Note: the PDK is modified. The flow below ran on IHP SG13G2 with a modified .lib file, in which the cells' delays, pin capacitances and power were randomly rescaled. The results are therefore not those of the original IHP SG13G2. The other PDK files (.lef, .gds, wire RC) are unchanged.

==> config.mk <==
export PLATFORM = ihp-sg13g2
export DESIGN_NAME = vram_arbiter
export DESIGN_NICKNAME = d
export VERILOG_FILES = /design/src/rtl/vram_arbiter.sv
export SDC_FILE = /design/constraint.sdc
export NUM_CORES = 1
export LEC_CHECK = 0
export BUFFER_PORTS_ARGS = -buffer_cell sg13g2_buf_2
export CAP_MARGIN = 20
export CORE_MARGIN = 30
export CORE_UTILIZATION = 61
export DETAILED_ROUTE_END_ITERATION = 7
export LIB_FILES = /design/modified/sg13g2_stdcell_typ_1p20V_25C.lib
export PLACE_DENSITY = 0.92
export SLEW_MARGIN = 5
export SYNTH_ARGS = -nofsm -noshare
export SYNTH_HDL_FRONTEND = slang
export SYNTH_SLANG_ARGS = --single-unit
==> constraint.sdc <==
create_clock -name clk -period 1.7 [get_ports clk]
set_clock_uncertainty 0.05 [all_clocks]
set_input_delay 0.425 -clock clk [delete_from_list [all_inputs] [get_ports clk]]
set_output_delay 0.425 -clock clk [all_outputs]
set_load 0.05 [all_outputs]
==> src/rtl/vram_arbiter.sv <==
// Single-port VRAM arbiter: display reads > buffered host writes > host reads.
// Optional macro VRAM_ARB_BLANK_ONLY_EN limits host writes/reads to vertical blanking.
module vram_arbiter #(
   parameter int ADDR_WIDTH = 12,
   parameter int DATA_WIDTH = 8,
   parameter int FIFO_DEPTH = 4
) (
   input  logic                  clk,
   input  logic                  rst_n,
   input  logic                  vert_blanking,
   input  logic                  disp_req,
   input  logic [ADDR_WIDTH-1:0] disp_addr,
   output logic [DATA_WIDTH-1:0] disp_data,
   output logic                  disp_valid,
   input  logic                  host_wr_valid,
   input  logic [ADDR_WIDTH-1:0] host_wr_addr,
   input  logic [DATA_WIDTH-1:0] host_wr_data,
   output logic                  host_wr_ready,
   input  logic                  host_rd_valid,
   input  logic [ADDR_WIDTH-1:0] host_rd_addr,
   output logic                  host_rd_ready,
   output logic [DATA_WIDTH-1:0] host_rd_data,
   output logic                  host_rd_data_valid,
   output logic [ADDR_WIDTH-1:0] ram_addr,
   output logic                  ram_we,
   output logic [DATA_WIDTH-1:0] ram_wdata,
   input  logic [DATA_WIDTH-1:0] ram_rdata
);
   localparam int IW = $clog2(FIFO_DEPTH);
   localparam int PW = IW + 1;

   logic [ADDR_WIDTH-1:0] fifo_addr_q [FIFO_DEPTH];
   logic [DATA_WIDTH-1:0] fifo_data_q [FIFO_DEPTH];
   logic [PW-1:0]         wr_ptr_q, wr_ptr_d;
   logic [PW-1:0]         rd_ptr_q, rd_ptr_d;
   logic                  active_q;
   logic                  disp_vld_q, disp_vld_d;
   logic                  rd_vld_q, rd_vld_d;
   logic [DATA_WIDTH-1:0] rd_hold_q, rd_hold_d;
   logic [ADDR_WIDTH-1:0] last_addr_q;
   logic [DATA_WIDTH-1:0] last_wdata_q;
   logic                  fifo_empty, fifo_full, blank_ok, push;
   logic                  grant_disp, grant_drain, grant_rd;
   logic [ADDR_WIDTH-1:0] head_addr;
   logic [DATA_WIDTH-1:0] head_data;

`ifdef VRAM_ARB_BLANK_ONLY_EN
   assign blank_ok = vert_blanking;
`else
   logic unused_vert_blanking;
   assign unused_vert_blanking = vert_blanking;
   assign blank_ok = 1'b1;
`endif

   assign fifo_empty = (wr_ptr_q == rd_ptr_q);
   assign fifo_full  = (wr_ptr_q[IW] != rd_ptr_q[IW]) &&
                       (wr_ptr_q[IW-1:0] == rd_ptr_q[IW-1:0]);
   assign head_addr  = fifo_addr_q[rd_ptr_q[IW-1:0]];
   assign head_data  = fifo_data_q[rd_ptr_q[IW-1:0]];

   assign host_wr_ready = active_q & ~fifo_full;
   assign push          = host_wr_valid & host_wr_ready;

   // Reads wait for an empty FIFO so they can never overtake a buffered write.
   assign grant_disp    = rst_n & disp_req;
   assign grant_drain   = ~disp_req & ~fifo_empty & blank_ok;
   assign grant_rd      = active_q & host_rd_valid & ~disp_req & fifo_empty & blank_ok;
   assign host_rd_ready = grant_rd;

   always_comb begin
      ram_addr  = last_addr_q;
      ram_wdata = last_wdata_q;
      ram_we    = 1'b0;
      if (grant_disp) begin
         ram_addr = disp_addr;
      end else if (grant_drain) begin
         ram_addr  = head_addr;
         ram_wdata = head_data;
         ram_we    = 1'b1;
      end else if (grant_rd) begin
         ram_addr = host_rd_addr;
      end
   end

   always_comb begin
      wr_ptr_d   = wr_ptr_q + {{IW{1'b0}}, push};
      rd_ptr_d   = rd_ptr_q + {{IW{1'b0}}, grant_drain};
      disp_vld_d = grant_disp;
      rd_vld_d   = grant_rd;
      rd_hold_d  = rd_vld_q ? ram_rdata : rd_hold_q;
   end

   always_ff @(posedge clk or negedge rst_n) begin
      if (!rst_n) begin
         wr_ptr_q     <= '0;
         rd_ptr_q     <= '0;
         active_q     <= 1'b0;
         disp_vld_q   <= 1'b0;
         rd_vld_q     <= 1'b0;
         rd_hold_q    <= '0;
         last_addr_q  <= '0;
         last_wdata_q <= '0;
      end else begin
         wr_ptr_q     <= wr_ptr_d;
         rd_ptr_q     <= rd_ptr_d;
         active_q     <= 1'b1;
         disp_vld_q   <= disp_vld_d;
         rd_vld_q     <= rd_vld_d;
         rd_hold_q    <= rd_hold_d;
         last_addr_q  <= ram_addr;
         last_wdata_q <= ram_wdata;
      end
   end

   always_ff @(posedge clk) begin
      if (push) begin
         fifo_addr_q[wr_ptr_q[IW-1:0]] <= host_wr_addr;
         fifo_data_q[wr_ptr_q[IW-1:0]] <= host_wr_data;
      end
   end

   // RAM data appears live in the response cycle; host data is then held.
   assign disp_valid         = disp_vld_q;
   assign disp_data          = disp_vld_q ? ram_rdata : '0;
   assign host_rd_data_valid = rd_vld_q;
   assign host_rd_data       = rd_vld_q ? ram_rdata : rd_hold_q;

endmodule

==> ihp-sg13g2_excerpts/config.mk <==
# Some lines of ihp-sg13g2/config.mk
# The design's config.mk overrides what is set with ?=.
export DONT_USE_CELLS += \
sg13g2_lgcp_1 \
sg13g2_sighold \
sg13g2_slgcp_1 \
sg13g2_dfrbp_2
export IO_PLACER_V ?= Metal2
export IO_PLACER_H ?= Metal3
export CORE_MARGIN ?= 17.5
export PLACE_DENSITY ?= 0.65
export MIN_ROUTING_LAYER    ?= Metal2
export MAX_ROUTING_LAYER    ?= Metal5
==> ihp-sg13g2_excerpts/tech.lef <==
# Some lines of ihp-sg13g2/lef/sg13g2_tech.lef
LAYER Metal2
  TYPE ROUTING ;
  DIRECTION VERTICAL ;
  PITCH 0.48 ;
  WIDTH 0.20 ;
END Metal2
LAYER Metal3
  TYPE ROUTING ;
  DIRECTION HORIZONTAL ;
  PITCH 0.42 ;
  WIDTH 0.20 ;
END Metal3
LAYER Metal4
  TYPE ROUTING ;
  DIRECTION VERTICAL ;
  PITCH 0.48 ;
  WIDTH 0.20 ;
END Metal4
LAYER Metal5
  TYPE ROUTING ;
  DIRECTION HORIZONTAL ;
  PITCH 0.42 ;
  WIDTH 0.20 ;
END Metal5
# Some lines of ihp-sg13g2/lef/sg13g2_stdcell.lef
SITE CoreSite
  CLASS CORE ;
  SIZE 0.48 BY 3.78 ;
END CoreSite
==> ihp-sg13g2_excerpts/setRC.tcl <==
# Some lines of ihp-sg13g2/setRC.tcl
# kohm/um and pF/um, for estimates until the routed wires are extracted.
set_layer_rc -layer Metal2 -resistance 2.53519E-03 -capacitance 1.69121E-04
set_layer_rc -layer Metal3 -resistance 1.54329E-03 -capacitance 1.82832E-04
set_layer_rc -layer Metal4 -resistance 6.31424E-04 -capacitance 1.66454E-04
set_layer_rc -layer Metal5 -resistance 6.84051E-04 -capacitance 8.57431E-05
set_wire_rc -signal -resistance 2.07259E-03 -capacitance 1.73072E-04
set_wire_rc -clock -resistance 2.48603E-03 -capacitance 1.44812E-04
==> ihp-sg13g2_excerpts/modified/cells.lib <==
/* modified .lib (not the original values) */
/* Excerpt of the modified library that the flow read. It holds, for a selection of cell families,
   the type with the most total area after synthesis (run 1). It also covers part of the worst setup
   path after layout (run 1). Some of that path's arcs have their delay table, with only the index
   points near the path's slews and loads. Where several tables fit an arc's edges, the slowest sets
   its delay; tables that set no delay on this path are left out. Further tables are examples, with
   their first few index points only. Everything else is left out. */
/* /design/modified/sg13g2_stdcell_typ_1p20V_25C.lib (modified) */
library (sg13g2_stdcell_typ_1p20V_25C) {
  delay_model : table_lookup;
  capacitive_load_unit (1,pf);
  leakage_power_unit : "1pW";
  time_unit : "1ns";
  voltage_unit : "1V";
  nom_voltage : 1.2;
  power_lut_template (POWER_7x7ds1) {
    variable_1 : input_transition_time;
    variable_2 : total_output_net_capacitance;
  }
  lu_table_template (TIMING_DELAY_7x7ds1) {
    variable_1 : input_net_transition;
    variable_2 : total_output_net_capacitance;
  }
  power_lut_template (passive_POWER_7x1ds1) {
    variable_1 : input_transition_time;
  }
  cell (sg13g2_a21oi_1) {
    area : 9.072;
    cell_leakage_power : 168.281;
    pin (Y) {
      direction : "output";
      function : "!((A1*A2)+B1)";
      max_capacitance : 0.3;
      timing () {
        related_pin : "A1";
        timing_sense : negative_unate;
        timing_type : combinational;
        cell_rise (TIMING_DELAY_7x7ds1) {
          index_1 ("0.0186, 0.0966");
          index_2 ("0.001, 0.0234");
          values ( \
            "0.0351826, 0.134027", \
            "0.0544859, 0.158371" \
          );
        }
      }
      internal_power () {
        related_pin : "B1";
        rise_power (POWER_7x7ds1) {
          index_1 ("0.0186, 0.0966, 0.174");
          index_2 ("0.001, 0.0234");
          values ( \
            "0.00246935, 0.00296204", \
            "0.0024039, 0.00268801", \
            "0.00257347, 0.00260372" \
          );
        }
      }
    }
    pin (A1) {
      direction : "input";
      capacitance : 0.00256183;
    }
    pin (A2) {
      direction : "input";
      capacitance : 0.00259207;
    }
    pin (B1) {
      direction : "input";
      capacitance : 0.00244655;
    }
  }
  cell (sg13g2_and3_1) {
    area : 12.7008;
    cell_leakage_power : 155.462;
    pin (X) {
      direction : "output";
      function : "(A*B*C)";
      max_capacitance : 0.3;
      timing () {
        related_pin : "A";
        timing_sense : positive_unate;
        timing_type : combinational;
        cell_rise (TIMING_DELAY_7x7ds1) {
          index_1 ("0.0186, 0.0966");
          index_2 ("0.001, 0.0234, 0.039");
          values ( \
            "0.0539402, 0.0993048, 0.125683", \
            "0.07302, 0.118691, 0.145241" \
          );
        }
      }
    }
    pin (A) {
      direction : "input";
      capacitance : 0.00187643;
    }
    pin (B) {
      direction : "input";
      capacitance : 0.00186066;
    }
    pin (C) {
      direction : "input";
      capacitance : 0.00186664;
    }
  }
  cell (sg13g2_buf_1) {
    area : 7.2576;
    pin (X) {
      direction : "output";
      function : "A";
      max_capacitance : 0.3;
      timing () {
        related_pin : "A";
        timing_sense : positive_unate;
        timing_type : combinational;
        cell_rise (TIMING_DELAY_7x7ds1) {
          index_1 ("0.0186, 0.0966, 0.174");
          index_2 ("0.0234, 0.039");
          values ( \
            "0.0876394, 0.120757", \
            "0.113413, 0.146585", \
            "0.129792, 0.162901" \
          );
        }
      }
    }
    pin (A) {
      direction : "input";
      capacitance : 0.00194652;
    }
  }
  cell (sg13g2_buf_4) {
    area : 14.5152;
    cell_leakage_power : 347.475;
    pin (X) {
      direction : "output";
      function : "A";
      max_capacitance : 1.2;
    }
    pin (A) {
      direction : "input";
      capacitance : 0.00318385;
    }
  }
  cell (sg13g2_dfrbpq_1) {
    area : 48.9888;
    cell_leakage_power : 821.931;
    pin (Q) {
      direction : "output";
      function : "IQ";
      max_capacitance : 0.3;
      timing () {
        related_pin : "CLK";
        timing_sense : non_unate;
        timing_type : rising_edge;
        cell_rise (TIMING_DELAY_7x7ds1) {
          index_1 ("0.0186, 0.0966, 0.174");
          index_2 ("0.001, 0.0234, 0.039");
          values ( \
            "0.0969134, 0.137365, 0.164221", \
            "0.120207, 0.161015, 0.187943", \
            "0.136122, 0.176855, 0.203776" \
          );
        }
      }
    }
    pin (CLK) {
      direction : "input";
      capacitance : 0.00196647;
      internal_power () {
        rise_power (passive_POWER_7x1ds1) {
          index_1 ("0.0186, 0.0966, 0.174");
          values ( \
            "0.0119305, 0.0115133, 0.0115419" \
          );
        }
      }
    }
    pin (D) {
      direction : "input";
      capacitance : 0.00100793;
    }
    pin (RESET_B) {
      direction : "input";
      capacitance : 0.00361153;
    }
    ff (IQ,IQN) {
      clear : "RESET_B'";
      clocked_on : "CLK";
      next_state : "D";
    }
  }
  cell (sg13g2_inv_1) {
    area : 5.4432;
    cell_leakage_power : 86.3144;
    pin (Y) {
      direction : "output";
      function : "!(A)";
      max_capacitance : 0.3;
      timing () {
        related_pin : "A";
        timing_sense : negative_unate;
        timing_type : combinational;
        cell_rise (TIMING_DELAY_7x7ds1) {
          index_1 ("0.0186, 0.0966");
          index_2 ("0.001, 0.0234, 0.039");
          values ( \
            "0.0123388, 0.0509381, 0.0768822", \
            "0.0239, 0.0764274, 0.103405" \
          );
        }
      }
    }
    pin (A) {
      direction : "input";
      capacitance : 0.00246601;
    }
  }
  cell (sg13g2_mux2_1) {
    area : 18.144;
    cell_leakage_power : 305.46;
    pin (X) {
      direction : "output";
      function : "(!S*A0)+(S*A1)";
      max_capacitance : 0.3;
      timing () {
        related_pin : "S";
        timing_sense : negative_unate;
        timing_type : combinational;
        when : "(A0 * !A1)";
        cell_fall (TIMING_DELAY_7x7ds1) {
          index_1 ("0.0186, 0.0966, 0.174, 0.3294");
          index_2 ("0.001, 0.0234");
          values ( \
            "0.101183, 0.149419", \
            "0.125554, 0.173738", \
            "0.141084, 0.189182", \
            "0.163361, 0.211527" \
          );
        }
      }
      internal_power () {
        related_pin : "S";
        rise_power (POWER_7x7ds1) {
          index_1 ("0.0186, 0.0966, 0.174");
          index_2 ("0.001, 0.0234, 0.039");
          values ( \
            "0.0119813, 0.0124837, 0.01252", \
            "0.0118608, 0.0123377, 0.0124148", \
            "0.0118196, 0.012203, 0.0122844" \
          );
        }
      }
    }
    pin (A0) {
      direction : "input";
      capacitance : 0.00214102;
    }
    pin (A1) {
      direction : "input";
      capacitance : 0.00222115;
    }
    pin (S) {
      direction : "input";
      capacitance : 0.00388874;
    }
  }
  cell (sg13g2_nand2_1) {
    area : 7.2576;
    cell_leakage_power : 87.7452;
    pin (Y) {
      direction : "output";
      function : "!(A*B)";
      max_capacitance : 0.3;
      timing () {
        related_pin : "A";
        timing_sense : negative_unate;
        timing_type : combinational;
        cell_rise (TIMING_DELAY_7x7ds1) {
          index_1 ("0.0186, 0.0966");
          index_2 ("0.001, 0.0234");
          values ( \
            "0.0195375, 0.0746999", \
            "0.0375868, 0.111381" \
          );
        }
      }
    }
    pin (A) {
      direction : "input";
      capacitance : 0.00282821;
    }
    pin (B) {
      direction : "input";
      capacitance : 0.00291856;
    }
  }
  cell (sg13g2_nor3_2) {
    area : 16.3296;
    pin (Y) {
      direction : "output";
      function : "!(A+B+C)";
      max_capacitance : 0.6;
      timing () {
        related_pin : "C";
        timing_sense : negative_unate;
        timing_type : combinational;
        cell_fall (TIMING_DELAY_7x7ds1) {
          index_1 ("0.0186, 0.0966, 0.174, 0.3294");
          index_2 ("0.001, 0.0468, 0.078");
          values ( \
            "0.0192859, 0.0660341, 0.0964586", \
            "0.0381836, 0.106886, 0.139815", \
            "0.0478637, 0.137453, 0.176102", \
            "0.0595928, 0.183168, 0.232574" \
          );
        }
      }
    }
    pin (A) {
      direction : "input";
      capacitance : 0.00437736;
    }
    pin (B) {
      direction : "input";
      capacitance : 0.00437137;
    }
    pin (C) {
      direction : "input";
      capacitance : 0.00423461;
    }
  }
  cell (sg13g2_nor4_1) {
    area : 10.8864;
    cell_leakage_power : 90.7832;
    pin (Y) {
      direction : "output";
      function : "!(A+B+C+D)";
      max_capacitance : 0.3;
    }
    pin (A) {
      direction : "input";
      capacitance : 0.00226993;
    }
    pin (B) {
      direction : "input";
      capacitance : 0.00228228;
    }
    pin (C) {
      direction : "input";
      capacitance : 0.00225897;
    }
    pin (D) {
      direction : "input";
      capacitance : 0.00215277;
    }
  }
  cell (sg13g2_o21ai_1) {
    area : 9.072;
    cell_leakage_power : 201.358;
    pin (Y) {
      direction : "output";
      function : "!((A1+A2)*B1)";
      max_capacitance : 0.3;
      timing () {
        related_pin : "A1";
        timing_sense : negative_unate;
        timing_type : combinational;
        cell_rise (TIMING_DELAY_7x7ds1) {
          index_1 ("0.0186, 0.0966");
          index_2 ("0.001, 0.0234");
          values ( \
            "0.0507995, 0.169957", \
            "0.0724647, 0.194584" \
          );
        }
      }
    }
    pin (A1) {
      direction : "input";
      capacitance : 0.00300068;
    }
    pin (A2) {
      direction : "input";
      capacitance : 0.00297313;
    }
    pin (B1) {
      direction : "input";
      capacitance : 0.00285657;
    }
  }
  cell (sg13g2_or3_1) {
    area : 12.7008;
    cell_leakage_power : 134.115;
    pin (X) {
      direction : "output";
      function : "(A+B+C)";
      max_capacitance : 0.3;
      timing () {
        related_pin : "A";
        timing_sense : positive_unate;
        timing_type : combinational;
        cell_rise (TIMING_DELAY_7x7ds1) {
          index_1 ("0.0186, 0.0966");
          index_2 ("0.001, 0.0234");
          values ( \
            "0.0490629, 0.10047", \
            "0.0801359, 0.131843" \
          );
        }
      }
    }
    pin (A) {
      direction : "input";
      capacitance : 0.0022051;
    }
    pin (B) {
      direction : "input";
      capacitance : 0.00214849;
    }
    pin (C) {
      direction : "input";
      capacitance : 0.00204262;
    }
  }
  cell (sg13g2_tiehi) {
    area : 7.2576;
    cell_leakage_power : 45.2916;
    pin (L_HI) {
      direction : "output";
      function : "1";
    }
  }
  cell (sg13g2_xor2_1) {
    area : 14.5152;
    cell_leakage_power : 142.309;
    pin (X) {
      direction : "output";
      function : "(A^B)";
      max_capacitance : 0.3;
      timing () {
        related_pin : "A";
        timing_sense : positive_unate;
        timing_type : combinational;
        when : "!B";
        cell_rise (TIMING_DELAY_7x7ds1) {
          index_1 ("0.0186, 0.0966");
          index_2 ("0.0234, 0.039");
          values ( \
            "0.123384, 0.177655", \
            "0.145097, 0.199502" \
          );
        }
      }
    }
    pin (A) {
      direction : "input";
      capacitance : 0.00448131;
    }
    pin (B) {
      direction : "input";
      capacitance : 0.00400578;
    }
  }
}
(results with the modified .lib)
# After elaboration in Yosys (flattened, before gate mapping)

Memory sizes are Yosys's and may differ from the RTL's.
Cells that the tools add are included.

Register bits: 37
RAM bits: 80
Input port bits: 58
Output and inout bits: 41
Word-level logic and storage cells: 37
Memories: 2

Memory list:

| memory      | words | width | rd ports | clocked after Yosys merged registers in | wr ports | RTL line | source |
|---|---|---|---|---|---|---|---|
| fifo_addr_q | 4     | 12    | 1        | 0                                       | 1        | 32       | `logic [ADDR_WIDTH-1:0] fifo_addr_q [FIFO_DEPTH];` |
| fifo_data_q | 4     | 8     | 1        | 0                                       | 1        | 33       | `logic [DATA_WIDTH-1:0] fifo_data_q [FIFO_DEPTH];` |

Add/sub/neg operators: 2
Equality and inequality tests: 3
Mux-type cells: 11
Bitwise logic cells: 10
Reduce and logical (&&, ||, !) cells: 1

Operator list:

| kind                                   | count |
|---|---|
| 12-bit two-way mux                     | 3 |
| 8-bit two-way mux                      | 4 |
| 1-bit bitwise AND                      | 7 |
| 3-bit by 1-bit adder with 3-bit output | 2 |
| 1-bit two-way mux                      | 4 |
| 3-bit == test                          | 1 |
| 1-bit inverter                         | 3 |
| 2-bit == test                          | 1 |
| 1-bit logical AND                      | 1 |
| 1-bit != test                          | 1 |

# Longest topological paths before layout

Gate-level depths: netlist (run 1).

Depth in word-level cells: 7
Depth in mapped cells: 7
Mapped depth without buffers: 4

# Least setup slack after synthesis (run 1)

OpenSTA, ideal clock, no wires.

Kind: input to output
Start: in disp_req
End: out ram_addr[10]
Arrival time: 1,089 ps
Data required time: 1,225 ps
Setup slack: 136 ps
Cell stages on the path: 4
Path buffers: 1
Cell sequence: buf_1 inv_1 and3_1 a221oi_1

Word-level cells in the longest chain between the ends: 6
Elaborated cells on any way between the ends: 8
Classes of those cells: 3 x mux; 5 x bitwise

RTL lines:

| what                           | RTL line | source |
|---|---|---|
| start: declaration             | 11       | `input logic disp_req,` |
| 1-bit inverter                 | 67       | `assign grant_rd = active_q & host_rd_valid & ~disp_req & fifo_empty & blank_ok;` |
| 1-bit bitwise AND (2 in a row) | 67       |  |
| named net host_rd_ready        | 21       | `output logic host_rd_ready,` |
| 12-bit two-way mux             | 80       | `end else if (grant_rd) begin` |
| 12-bit two-way mux             | 76       | `end else if (grant_drain) begin` |
| 12-bit two-way mux             | 74       | `if (grant_disp) begin` |
| end: declaration               | 24       | `output logic [ADDR_WIDTH-1:0] ram_addr,` |

The timed path passes the listed nets, and every way through them passes these cells.

# Final worst setup path (run 1)

Start: reg wr_ptr_q[0]
End: out ram_wdata[7]

Word-level cells in the longest chain between the ends: 5

RTL lines:

| what                     | RTL line | source |
|---|---|---|
| start: declaration       | 34       | `logic [PW-1:0] wr_ptr_q, wr_ptr_d;` |
| start signal: assignment | 104      | `wr_ptr_q <= wr_ptr_d;` |
| 3-bit == test            | 55       | `assign fifo_empty = (wr_ptr_q == rd_ptr_q);` |
| 1-bit inverter           | 66       | `assign grant_drain = ~disp_req & ~fifo_empty & blank_ok;` |
| 1-bit bitwise AND        | 66       |  |
| 8-bit two-way mux        | 76       |  |
| 8-bit two-way mux        | 74       |  |
| end: declaration         | 26       | `output logic [DATA_WIDTH-1:0] ram_wdata,` |

No other way between the ends.

# The excerpt's cells in the synthesized netlist (run 1)

Cells by type:

| library cell     | count | area (sq um) |
|---|---|---|
| dfrbpq_1         | 117   | 5,731.7 |
| mux2_1           | 97    | 1,760.0 |
| a21oi_1          | 23    | 208.7 |
| buf_4            | 12    | 174.2 |
| and3_1           | 12    | 152.4 |
| or3_1            | 12    | 152.4 |
| buf_1            | 19    | 137.9 |
| nor4_1           | 12    | 130.6 |
| nand2_1          | 14    | 101.6 |
| xor2_1           | 6     | 87.1 |
| inv_1            | 3     | 16.3 |
| nor3_2           | 1     | 16.3 |
| o21ai_1          | 1     | 9.1 |
| tiehi            | 1     | 7.3 |
| other types (12) | 78    | 1,342.2 |
| all cells        | 408   | 10,027.8 |

# Worst setup path after layout (run 1), arc by arc

Extracted parasitics: loads include the wires, and delays are computed at the effective capacitance, not at the whole load.

Kind: register to output
Clock arrival at the launching flip-flop: 0.2868 ns

Arc by arc:

| library cell | timing arc | edge in and out | wire delay to the input (ns) | input transition (ns) | load capacitance (pF) | cell delay (ns) |
|---|---|---|---|---|---|---|
| dfrbpq_1     | CLK -> Q   | rise -> rise    | 0.0000                       | 0.0242                | 0.0352                | 0.1589 |
| xor2_1       | A -> X     | rise -> rise    | 0.0009                       | 0.0918                | 0.0271                | 0.1564 |
| nor3_2       | C -> Y     | rise -> fall    | 0.0002                       | 0.1466                | 0.0085                | 0.0579 |
| nor2_1       | B -> Y     | fall -> rise    | 0.0001                       | 0.0409                | 0.0129                | 0.1005 |
| buf_1        | A -> X     | rise -> rise    | 0.0001                       | 0.1087                | 0.0376                | 0.1455 |
| mux2_1       | S -> X     | rise -> fall    | 0.0010                       | 0.1207                | 0.0091                | 0.1478 |
| buf_2        | A -> X     | fall -> fall    | 0.0001                       | 0.0373                | 0.0610                | 0.1110 |

Arrival time: 1.1691 ns
Data required time: 1.2250 ns
Setup slack: 0.0559 ns

(results with the modified .lib)
==> reports/metrics.yaml, run 1 <==
die-area_um2: 35400
final_cell_mix: "dfrbpq_1 (116), buf_2 (105), mux2_1 (97)"
min_period_over_period_pct: 96.7
die_h_um: 188
finalWorstSetupSlack_ps: 55.9
routed_wl_um: 22600
grt_start_max_net_pins: 17
critPathRequiredTime_ps: 1220
htree_num_levels: 5
postLayoutCoreUtil_pct: 78.4
min_period_ps: 1640
pre_cts_ws_ps: 81.1
taps: 0
p_total_w: 0.0143
hold_viol_final: 0
worstSetupPathType: "reg2out"
grt_overflow: 0
crit_path_start_kind: "flop"
final_common_cell: "dfrbpq_1"
cts_max_path_buffers: 3
p_per_area_nw_per_um2: 1150
ys.warnings.count: 1
rows: 33
gp_congestion: 0.583
leakage_nw: 333
drc: 0
clk_pin_slew_ps: 20
hold_path_class: "reg2reg"
yosysSeqAreaShare_pct: 57.2
ys_types: 26
r2r_end: "fifo_data_q[0][6]$_DFFE_PP_"
nFillCells: 547
critPathArrivalTime_ps: 1170
drtIter0Drc: 358
cts_tree: "built"
startpoint: "wr_ptr_q[0]$_DFF_PN0_"
start_util_pct: 63.0
syn_to_final_growth_pct: 24.5
wl_metal2_um: 11400
ios: 99
cts_root_buf: "buf_4"
outcome: "finished, violations left"
ant_nets: 0
n_antenna_cell: 0
vias_per_cell: 6.32
core-area_um2: 15900
dr_wl_metal4_um: 1290
grt_usage_pct: 8.40
reg2reg_slack_ps: 380
violations: "fanout limit"
cts_buffers: 49
clk-insertion-delay-late_ps: 290
dp_hpwl_um: 15300
ff2ff_path_depth: 6
grt_pass1_vias: 4497
vias: 4184
drive_gt1_share_pct: 24.0
fmax_mhz: 608
syn_inst: 408
setup_tns_ps: 0
synth_area_per_cell_um2: 24.6
die_w_um: 188
maxCapViolations: 0
slew_headroom_pct: 82.8
routedWlPerCell_um: 34.1
grt_pass1_wl_um: 33600
metal3_length_um: 9910
antenna_found_initial: 0
vdd_drop_max_v: 0.00990
cts_sinks: 117
drv_fanout: 1
crit_fanout: 7
crit_path_end: "ram_wdata[7]"
syn_area_um2: 10000
ctsHoldBuffers: 0
reg2reg_from: "wr_ptr_q[1]$_DFF_PN0_"
cp-end-kind: "output pin"
setup_viol: 0
portBuffers: 97
nets: 711
yosys_register_bits: 117
worst_pin_slew_ps: 432
dr.pass1.iters: 4
holdPathStages: 1
slew_violations: 0
layout make-up:
type	count	area (um^2)	area share, %
Clock buffer	60	936	7.50
Inverter	3	16.3	0.131
Multi-Input combinational cell	251	3930	31.5
Sequential cell	117	5730	45.9
Tie cell	81	588	4.71
Timing Repair Buffer	150	1280	10.2
where the power goes:
group / switching [W] / internal, W
combinational: 0.00215 / 0.00272
clock: 0.000756 / 0.00219
sequential: 0.000478 / 0.00604
total: 0.00338 / 0.0109
logic make-up (layout without fill, tap and decap cells):
logic type | after synthesis | in the layout | synth area share [%]
mux | 117 | 117 | 25.2
flops | 117 | 117 | 57.2
compound gates | 36 | 36 | 3.51
simple gates | 88 | 88 | 8.94
other cells | 1 | 81 | 0.0724
xor+xnor | 10 | 10 | 1.45
buf+inv | 39 | 213 | 3.73
registers in the layout, indices dropped and copies added, names as in the netlist:
name	count
disp_valid	1
last_wdata_q	8
fifo_data_q	32
wr_ptr_q	3
host_rd_data_valid	1
fifo_addr_q	48
rd_hold_q	8
active_q	1
rd_ptr_q	3
last_addr_q	12
through the flow:
stage	cells	cell area [um^2]	hold WS (ps)
after detailed placement	598	11500	117
after global routing	662	12500	147
final	662	12500	139
after floorplan	488	10600	109
after global placement	598	11500	115
after CTS	658	12400	137
synthesized netlist by cell type:
library cell / number / share of area (%)
a21oi_1: 23 / 2.1
a221oi_1: 1 / 0.14
a22oi_1: 11 / 1.2
and2_1: 12 / 1.1
and3_1: 12 / 1.5
buf_1: 19 / 1.4
buf_2: 5 / 0.45
buf_4: 12 / 1.7
dfrbpq_1: 117 / 57
inv_1: 3 / 0.16
mux2_1: 97 / 18
mux4_1: 20 / 7.6
nand2_1: 14 / 1.0
nand3_1: 1 / 0.090
nand4_1: 5 / 0.54
nor2_1: 3 / 0.22
nor2b_1: 13 / 1.2
nor2b_2: 1 / 0.13
nor3_1: 2 / 0.18
nor3_2: 1 / 0.16
nor4_1: 12 / 1.3
o21ai_1: 1 / 0.090
or3_1: 12 / 1.5
tiehi: 1 / 0.072
xnor2_1: 4 / 0.58
xor2_1: 6 / 0.87
worst min path at each step:
stage	startpoint	endpoint
2_1_floorplan	rd_ptr_q[2]$_DFF_PN0_	rd_ptr_q[2]$_DFF_PN0_
3_3_place_gp	rd_ptr_q[2]$_DFF_PN0_	rd_ptr_q[2]$_DFF_PN0_
3_5_place_dp	rd_ptr_q[2]$_DFF_PN0_	rd_ptr_q[2]$_DFF_PN0_
4_1_cts	rd_ptr_q[2]$_DFF_PN0_	rd_ptr_q[2]$_DFF_PN0_
5_1_grt	rd_ptr_q[2]$_DFF_PN0_	rd_ptr_q[2]$_DFF_PN0_
6_report	rd_ptr_q[2]$_DFF_PN0_	rd_ptr_q[2]$_DFF_PN0_
critical path, stage by stage, from the launching register on:
cell and delay [ps]:
dfrbpq_1 160, xor2_1 160, nor3_2 60, nor2_1 100
buf_1 150, mux2_1 150, buf_2 110
routing by layer:
metal,share of wire (%),track usage [%],vias to the layer above
Metal5,0.17,0,-
Metal2,50,20.7,1982
Metal3,44,13.2,170
Metal1,-,-,2028
Metal4,5.7,0.556,4
repair_timing:
action,4_1_cts,5_1_grt
pin swaps,0,3
hold endpoints to repair,0,0
resized for setup,1,4
endpoints found under the setup margin,9,17
setup buffers,0,4
Power figures use the tool's default switching activity.
==> inputs of run 2 (changes only) <==
--- a/config.mk
+++ b/config.mk
@@ -8,10 +8,11 @@
 export BUFFER_PORTS_ARGS = -buffer_cell sg13g2_buf_2
 export CAP_MARGIN = 20
 export CORE_MARGIN = 30
-export CORE_UTILIZATION = 61
+export CORE_UTILIZATION = 62
+export CTS_BUF_LIST = sg13g2_buf_2 sg13g2_buf_4 sg13g2_buf_8
 export DETAILED_ROUTE_END_ITERATION = 7
 export LIB_FILES = /design/modified/sg13g2_stdcell_typ_1p20V_25C.lib
-export PLACE_DENSITY = 0.92
+export PLACE_DENSITY = 0.93
 export SLEW_MARGIN = 5
 export SYNTH_ARGS = -nofsm -noshare
 export SYNTH_HDL_FRONTEND = slang
(results with the modified .lib)
==> run 2 against run 1 <==
Against the previous run: first-iteration DRC count decreased by 14%; global-route usage decreased by 0.13 points; final area increased by 0.31%; via count decreased by 1.6%; largest cell class unchanged; register-to-register slack improved by 120 ps; core utilization increased by 0.83 points; maximum frequency increased by 1.6%; wire length decreased by 4.1%; the run still ends with fanout limit unresolved; sequential share of layout area decreased by 0.15 points.
==> reports/metrics.yaml, run 2 (synthesized netlist as in run 1, its figures left out) <==
outcome: "finished, violations left"  # unchanged
violations: "fanout limit"  # unchanged
routed_wl_um: 21700  # was 22600 um
nets: 714  # was 711
dp_hpwl_um: 15300  # about the same
ant_nets: 0  # unchanged
hold_viol_final: 0  # unchanged
setup_viol: 0  # unchanged
grt_overflow: 0  # unchanged
cts_sinks: 117  # unchanged
dr.pass1.iters: 4  # unchanged
cts_max_path_buffers: 3  # unchanged
wl_metal2_um: 11200  # was 11400 um
final_cell_mix: "dfrbpq_1 (117), buf_2 (117), mux2_1 (97)"  # was dfrbpq_1 (116), buf_2 (105), mux2_1 (97)
largest_register_ffs: 48  # unchanged
grt_usage_pct: 8.26  # was 8.40%
critPathRequiredTime_ps: 1220  # about the same
leakage_nw: 326  # was 333 nW
die-area_um2: 35000  # was 35400 um^2
antenna_found_initial: 0  # unchanged
rsz0062_at_grt: "false"
finalWorstSetupSlack_ps: 81.5  # was 55.9 ps
cp-end-kind: "output pin"  # unchanged
taps: 0  # unchanged
syn_to_final_growth_pct: 24.9  # was 24.5%
ctsHoldBuffers: 0  # unchanged
p_total_w: 0.0143  # about the same
vias_per_cell: 6.19  # was 6.32
min_period_ps: 1620  # was 1640 ps
drtIter0Drc: 308  # was 358
die_w_um: 187  # was 188 um
start_util_pct: 63.4  # was 63.0%
gp_congestion: 0.580  # was 0.583
n_antenna_cell: 0  # unchanged
setup_tns_ps: 0  # unchanged
clk_pin_slew_ps: 30  # was 20 ps
fmax_mhz: 618  # was 608 MHz
final_cell_area_um2: 12500  # about the same
metal3_length_um: 9550  # was 9910 um
pre_cts_ws_ps: 129  # was 81.1 ps
cts_tree: "built"  # unchanged
vdd_drop_max_v: 0.0180  # was 0.00990 V
crit_fanout: 7  # unchanged
p_per_area_nw_per_um2: 1140  # was 1150 nW/um^2
portBuffers: 97  # unchanged
grt_pass1_vias: 4309  # was 4497
slew_headroom_pct: 86.1  # was 82.8%
slew_violations: 0  # unchanged
dr_wl_metal4_um: 940  # was 1290 um
grt_pass1_wl_um: 32000  # was 33600 um
core-area_um2: 15800  # was 15900 um^2
drive_gt1_share_pct: 25.4  # was 24.0%
maxCapViolations: 0  # unchanged
drc: 0  # unchanged
htree_num_levels: 5  # unchanged
min_period_over_period_pct: 95.2  # was 96.7%
cts_root_buf: "buf_4"  # unchanged
nFillCells: 533  # was 547
clk-insertion-delay-late_ps: 290  # about the same
placed_area_um2: 11500  # about the same
worstSetupPathType: "reg2out"  # unchanged
critPathArrivalTime_ps: 1140  # was 1170 ps
drv_fanout: 1  # unchanged
die_h_um: 187  # was 188 um
rows: 33  # unchanged
routedWlPerCell_um: 32.6  # was 34.1 um
worst_pin_slew_ps: 348  # was 432 ps
hold_path_class: "reg2reg"  # unchanged
ios: 99  # unchanged
hold_ws_ps: 143  # was 139 ps
cts_buffers: 49  # unchanged
crit_path_start_kind: "flop"  # unchanged
grt_start_max_net_pins: 17  # unchanged
vias: 4116  # was 4184
## run 2: changes by cell type in the layout (fill, tap and decap cells not counted)
| cell | previous run | this run |
|---|---|---|
| buf_2 | 105 | 117 |
| buf_1 | 56 | 47 |
| dfrbpq_1 | 116 | 117 |
| dfrbpq_2 | 1 | 0 |
| nor2_1 | 2 | 3 |
| nor2_2 | 1 | 0 |
## run 2: what timing repair did
action / 4_1_cts / 5_1_grt
gates resized for setup: 1 / 5
setup buffers: 0 / 2
setup endpoints to repair: 1 / 13
pin swaps: 0 / 1
endpoints found under the hold margin: 0 / 0
## run 2: final cells by class
cell class / instances / area (um^2) / area share, %
inverter: 3 / 16.3 / 0.130
sequential: 117 / 5730 / 45.8
tie: 81 / 588 / 4.69
timing repair buffer: 153 / 1300 / 10.4
multi-input combinational: 251 / 3930 / 31.4
clock buffer: 60 / 956 / 7.64
## run 2: per-layer routing
metal	GRT usage [%]	vias to the layer above	part of all wire, %
Metal1	-	2034	-
Metal2	20.5	1956	51
Metal3	12.9	124	44
Metal4	0.491	2	4.3
Metal5	0	-	0.22
## run 2: worst max-delay path: stages (launching register included)
cell and delay [ps]:
dfrbpq_1 160, buf_2 120, buf_2 120, mux4_1 100, o21ai_1 50, a221oi_1 160
buf_2 150
## run 2: power by group
group	internal, W	switching, W
clock network	0.00226	0.000746
logic	0.00271	0.00209
registers	0.00603	0.000464
## run 2: worst paths after layout
kind	start	endpoint	slack [ps]	cells after the start
min in group asynchronous	rst_n	last_addr_q[5]$_DFF_PN0_	220	1
setup / recovery	rd_ptr_q[1]$_DFF_PN0_	ram_addr[10]	80	6
max in group asynchronous	rst_n	last_wdata_q[0]$_DFF_PN0_	910	5
setup reg to reg	rd_ptr_q[1]$_DFF_PN0_	fifo_addr_q[2][8]$_DFFE_PP_	500	5
hold / removal	rd_ptr_q[2]$_DFF_PN0_	rd_ptr_q[2]$_DFF_PN0_	140	1
hold reg to reg	rd_ptr_q[2]$_DFF_PN0_	rd_ptr_q[2]$_DFF_PN0_	140	1
## run 2: per-stage QoR
step                      util [%]  instances
after floorplan                  -        488
after global placement        72.9        603
after global routing          79.2        665
final                         79.2        665
after detailed placement      72.9        603
after CTS                     79.0        663
==> inputs of run 3 (changes only) <==
--- a/config.mk
+++ b/config.mk
@@ -5,14 +5,14 @@
 export SDC_FILE = /design/constraint.sdc
 export NUM_CORES = 1
 export LEC_CHECK = 0
-export BUFFER_PORTS_ARGS = -buffer_cell sg13g2_buf_2
 export CAP_MARGIN = 20
 export CORE_MARGIN = 30
-export CORE_UTILIZATION = 62
+export CORE_UTILIZATION = 65
 export CTS_BUF_LIST = sg13g2_buf_2 sg13g2_buf_4 sg13g2_buf_8
 export DETAILED_ROUTE_END_ITERATION = 7
+export DONT_BUFFER_PORTS = 1
 export LIB_FILES = /design/modified/sg13g2_stdcell_typ_1p20V_25C.lib
-export PLACE_DENSITY = 0.93
+export PLACE_DENSITY = 0.89
 export SLEW_MARGIN = 5
 export SYNTH_ARGS = -nofsm -noshare
 export SYNTH_HDL_FRONTEND = slang
(results with the modified .lib)
==> run 3 against run 2 <==
Against the previous run: the run still ends with fanout limit unresolved; wire length fell by 13%; register-to-register slack got worse by 60 ps; critical path type unchanged; critical path depth fell by 2; sequential share of layout area rose by 4.0 points; worst setup slack got worse by 30 ps; combinational power fell by 12%; highest routed layer unchanged; final area fell by 7.9%; flip-flop and latch count did not move.
==> reports/metrics.yaml, run 3 (synthesized netlist as in run 1, its figures left out) <==
ios: 99  # unchanged
grt_pass1_wl_um: 28300  # was 32000 um
die_h_um: 184  # was 187 um
wl_metal2_um: 9610  # was 11200 um
slew_violations: 0  # unchanged
grt_pass1_vias: 3701  # was 4309
grt_overflow: 0  # unchanged
ff2ff_path_depth: 6  # was 5
htree_num_levels: 5  # unchanged
min_period_over_period_pct: 96.9  # was 95.2%
min_period_ps: 1650  # was 1620 ps
vias_per_cell: 6.38  # was 6.19
leakage_nw: 312  # was 326 nW
slew_headroom_pct: 76.6  # was 86.1%
start_util_pct: 66.9  # was 63.4%
grt_usage_pct: 7.41  # was 8.26%
p_total_w: 0.0137  # was 0.0143 W
p_per_area_nw_per_um2: 1180  # was 1140 nW/um^2
grt_start_max_net_pins: 62  # was 17
final_cell_area_um2: 11500  # was 12500 um^2
pre_cts_ws_ps: 122  # was 129 ps
antenna_found_initial: 0  # unchanged
taps: 0  # unchanged
nets: 600  # was 714
violations: "fanout limit"  # unchanged
cts_root_buf: "buf_4"  # unchanged
hold_path_end: "rd_ptr_q[2]$_DFF_PN0_"  # unchanged
min_from: "rd_ptr_q[2]$_DFF_PN0_"  # unchanged
hold_viol_final: 0  # unchanged
reg2reg_slack_ps: 440  # was 500 ps
crit_fanout: 7  # unchanged
hold_path_class: "reg2reg"  # unchanged
r2r_end: "fifo_addr_q[2][0]$_DFFE_PP_"  # was fifo_addr_q[2][8]$_DFFE_PP_
highest_layer: "Metal5"  # unchanged
final_common_cell: "dfrbpq_1"
placed_area_um2: 10500  # was 11500 um^2
vdd_drop_max_v: 0.0142  # was 0.0180 V
final_cell_mix: "dfrbpq_1 (114), mux2_1 (89), tiehi (81)"  # was dfrbpq_1 (117), buf_2 (117), mux2_1 (97)
finalWorstSetupSlack_ps: 51.9  # was 81.5 ps
drive_gt1_share_pct: 14.0  # was 25.4%
cts_sinks: 117  # unchanged
dr_wl_metal4_um: 357  # was 940 um
drtIter0Drc: 190  # was 308
dr.pass1.iters: 4  # unchanged
portBuffers: 0  # was 97
cts_tree: "built"  # unchanged
cts_buffers: 49  # unchanged
dp_hpwl_um: 13800  # was 15300 um
worstSetupPathType: "reg2out"  # unchanged
die-area_um2: 33900  # was 35000 um^2
metal3_length_um: 8910  # was 9550 um
core-area_um2: 15000  # was 15800 um^2
ant_nets: 0  # unchanged
largest_register_ffs: 48  # unchanged
cts_max_path_buffers: 3  # unchanged
outcome: "finished, violations left"  # unchanged
critPathArrivalTime_ps: 1170  # was 1140 ps
vias: 3518  # was 4116
n_antenna_cell: 0  # unchanged
setup_viol: 0  # unchanged
drv_fanout: 1  # unchanged
cp-end-kind: "output pin"  # unchanged
crit_path_start_kind: "flop"  # unchanged
clk_pin_slew_ps: 20  # was 30 ps
ctsHoldBuffers: 0  # unchanged
fmax_mhz: 607  # was 618 MHz
gp_congestion: 0.559  # was 0.580
clk-insertion-delay-late_ps: 290  # about the same
maxCapViolations: 0  # unchanged
reg2reg_from: "rd_ptr_q[1]$_DFF_PN0_"  # unchanged
drc: 0  # unchanged
rows: 32  # was 33
worst_pin_slew_ps: 586  # was 348 ps
die_w_um: 184  # was 187 um
routed_wl_um: 18900  # was 21700 um
routedWlPerCell_um: 34.3  # was 32.6 um
holdPathStages: 1  # unchanged
critPathRequiredTime_ps: 1220  # about the same
syn_to_final_growth_pct: 14.9  # was 24.9%
run 3: cell types whose count changed in the layout (fill, tap and decap cells not counted), sizes merged:
cell	change
buf	-114
run 3: layout make-up:
| cell class | instances | area, um^2 |
|---|---|---|
| sequential | 117 | 5740 |
| multi-input combinational | 251 | 3940 |
| fill | 556 | 3450 |
| clock buffer | 60 | 956 |
| tie | 81 | 588 |
| timing repair buffer | 39 | 288 |
| inverter | 3 | 16.3 |
run 3: critical path, stage by stage, from the launching register on:
cell      delay, ps
dfrbpq_2        150
xor2_1           70
nor3_2          120
o21ai_1          70
a221oi_1        470
run 3: what timing repair did:
item | 4_1_cts | 5_1_grt
setup buffers | 0 | 5
pin swaps | 1 | 3
endpoints found under the setup margin | 17 | 20
resized for setup | 9 | 5
run 3: how the worst max path moves through the flow:
stage                                      from      endpoint  slack, ps  depth (start not counted)
after floorplan                        disp_req  ram_addr[10]        140                          4
after global placement            host_rd_valid   ram_addr[7]        160                          5
after detailed placement                  rst_n  ram_addr[10]        120                          3
after CTS                 rd_ptr_q[0]$_DFF_PN0_  ram_wdata[5]        -10                          6
after global routing      rd_ptr_q[0]$_DFF_PN0_  ram_addr[10]         -9                          4
final                     rd_ptr_q[0]$_DFF_PN0_  ram_addr[10]         50                          4
run 3: power breakdown:
part           switching, W  total [W]  internal [W]
Combinational       0.00188    0.00420       0.00232
Sequential         0.000435    0.00647       0.00604
Clock              0.000720    0.00298       0.00226
run 3: metrics by stage:
step	std cells	utilization [%]	hold WS, ps	setup TNS [ps]
floorplan	488	-	109	0
global placement	486	70.1	117	0
detailed placement	486	70.1	118	0
CTS	546	76.6	123	-90.9
global route	551	77.0	133	-9.06
finish	551	77.0	123	0
run 3: layer usage:
layer   vias up  GRT usage [%]
Metal2     1647           18.0
Metal5        -              0
Metal3       62           12.3
Metal4        3              0
Metal1     1806              -
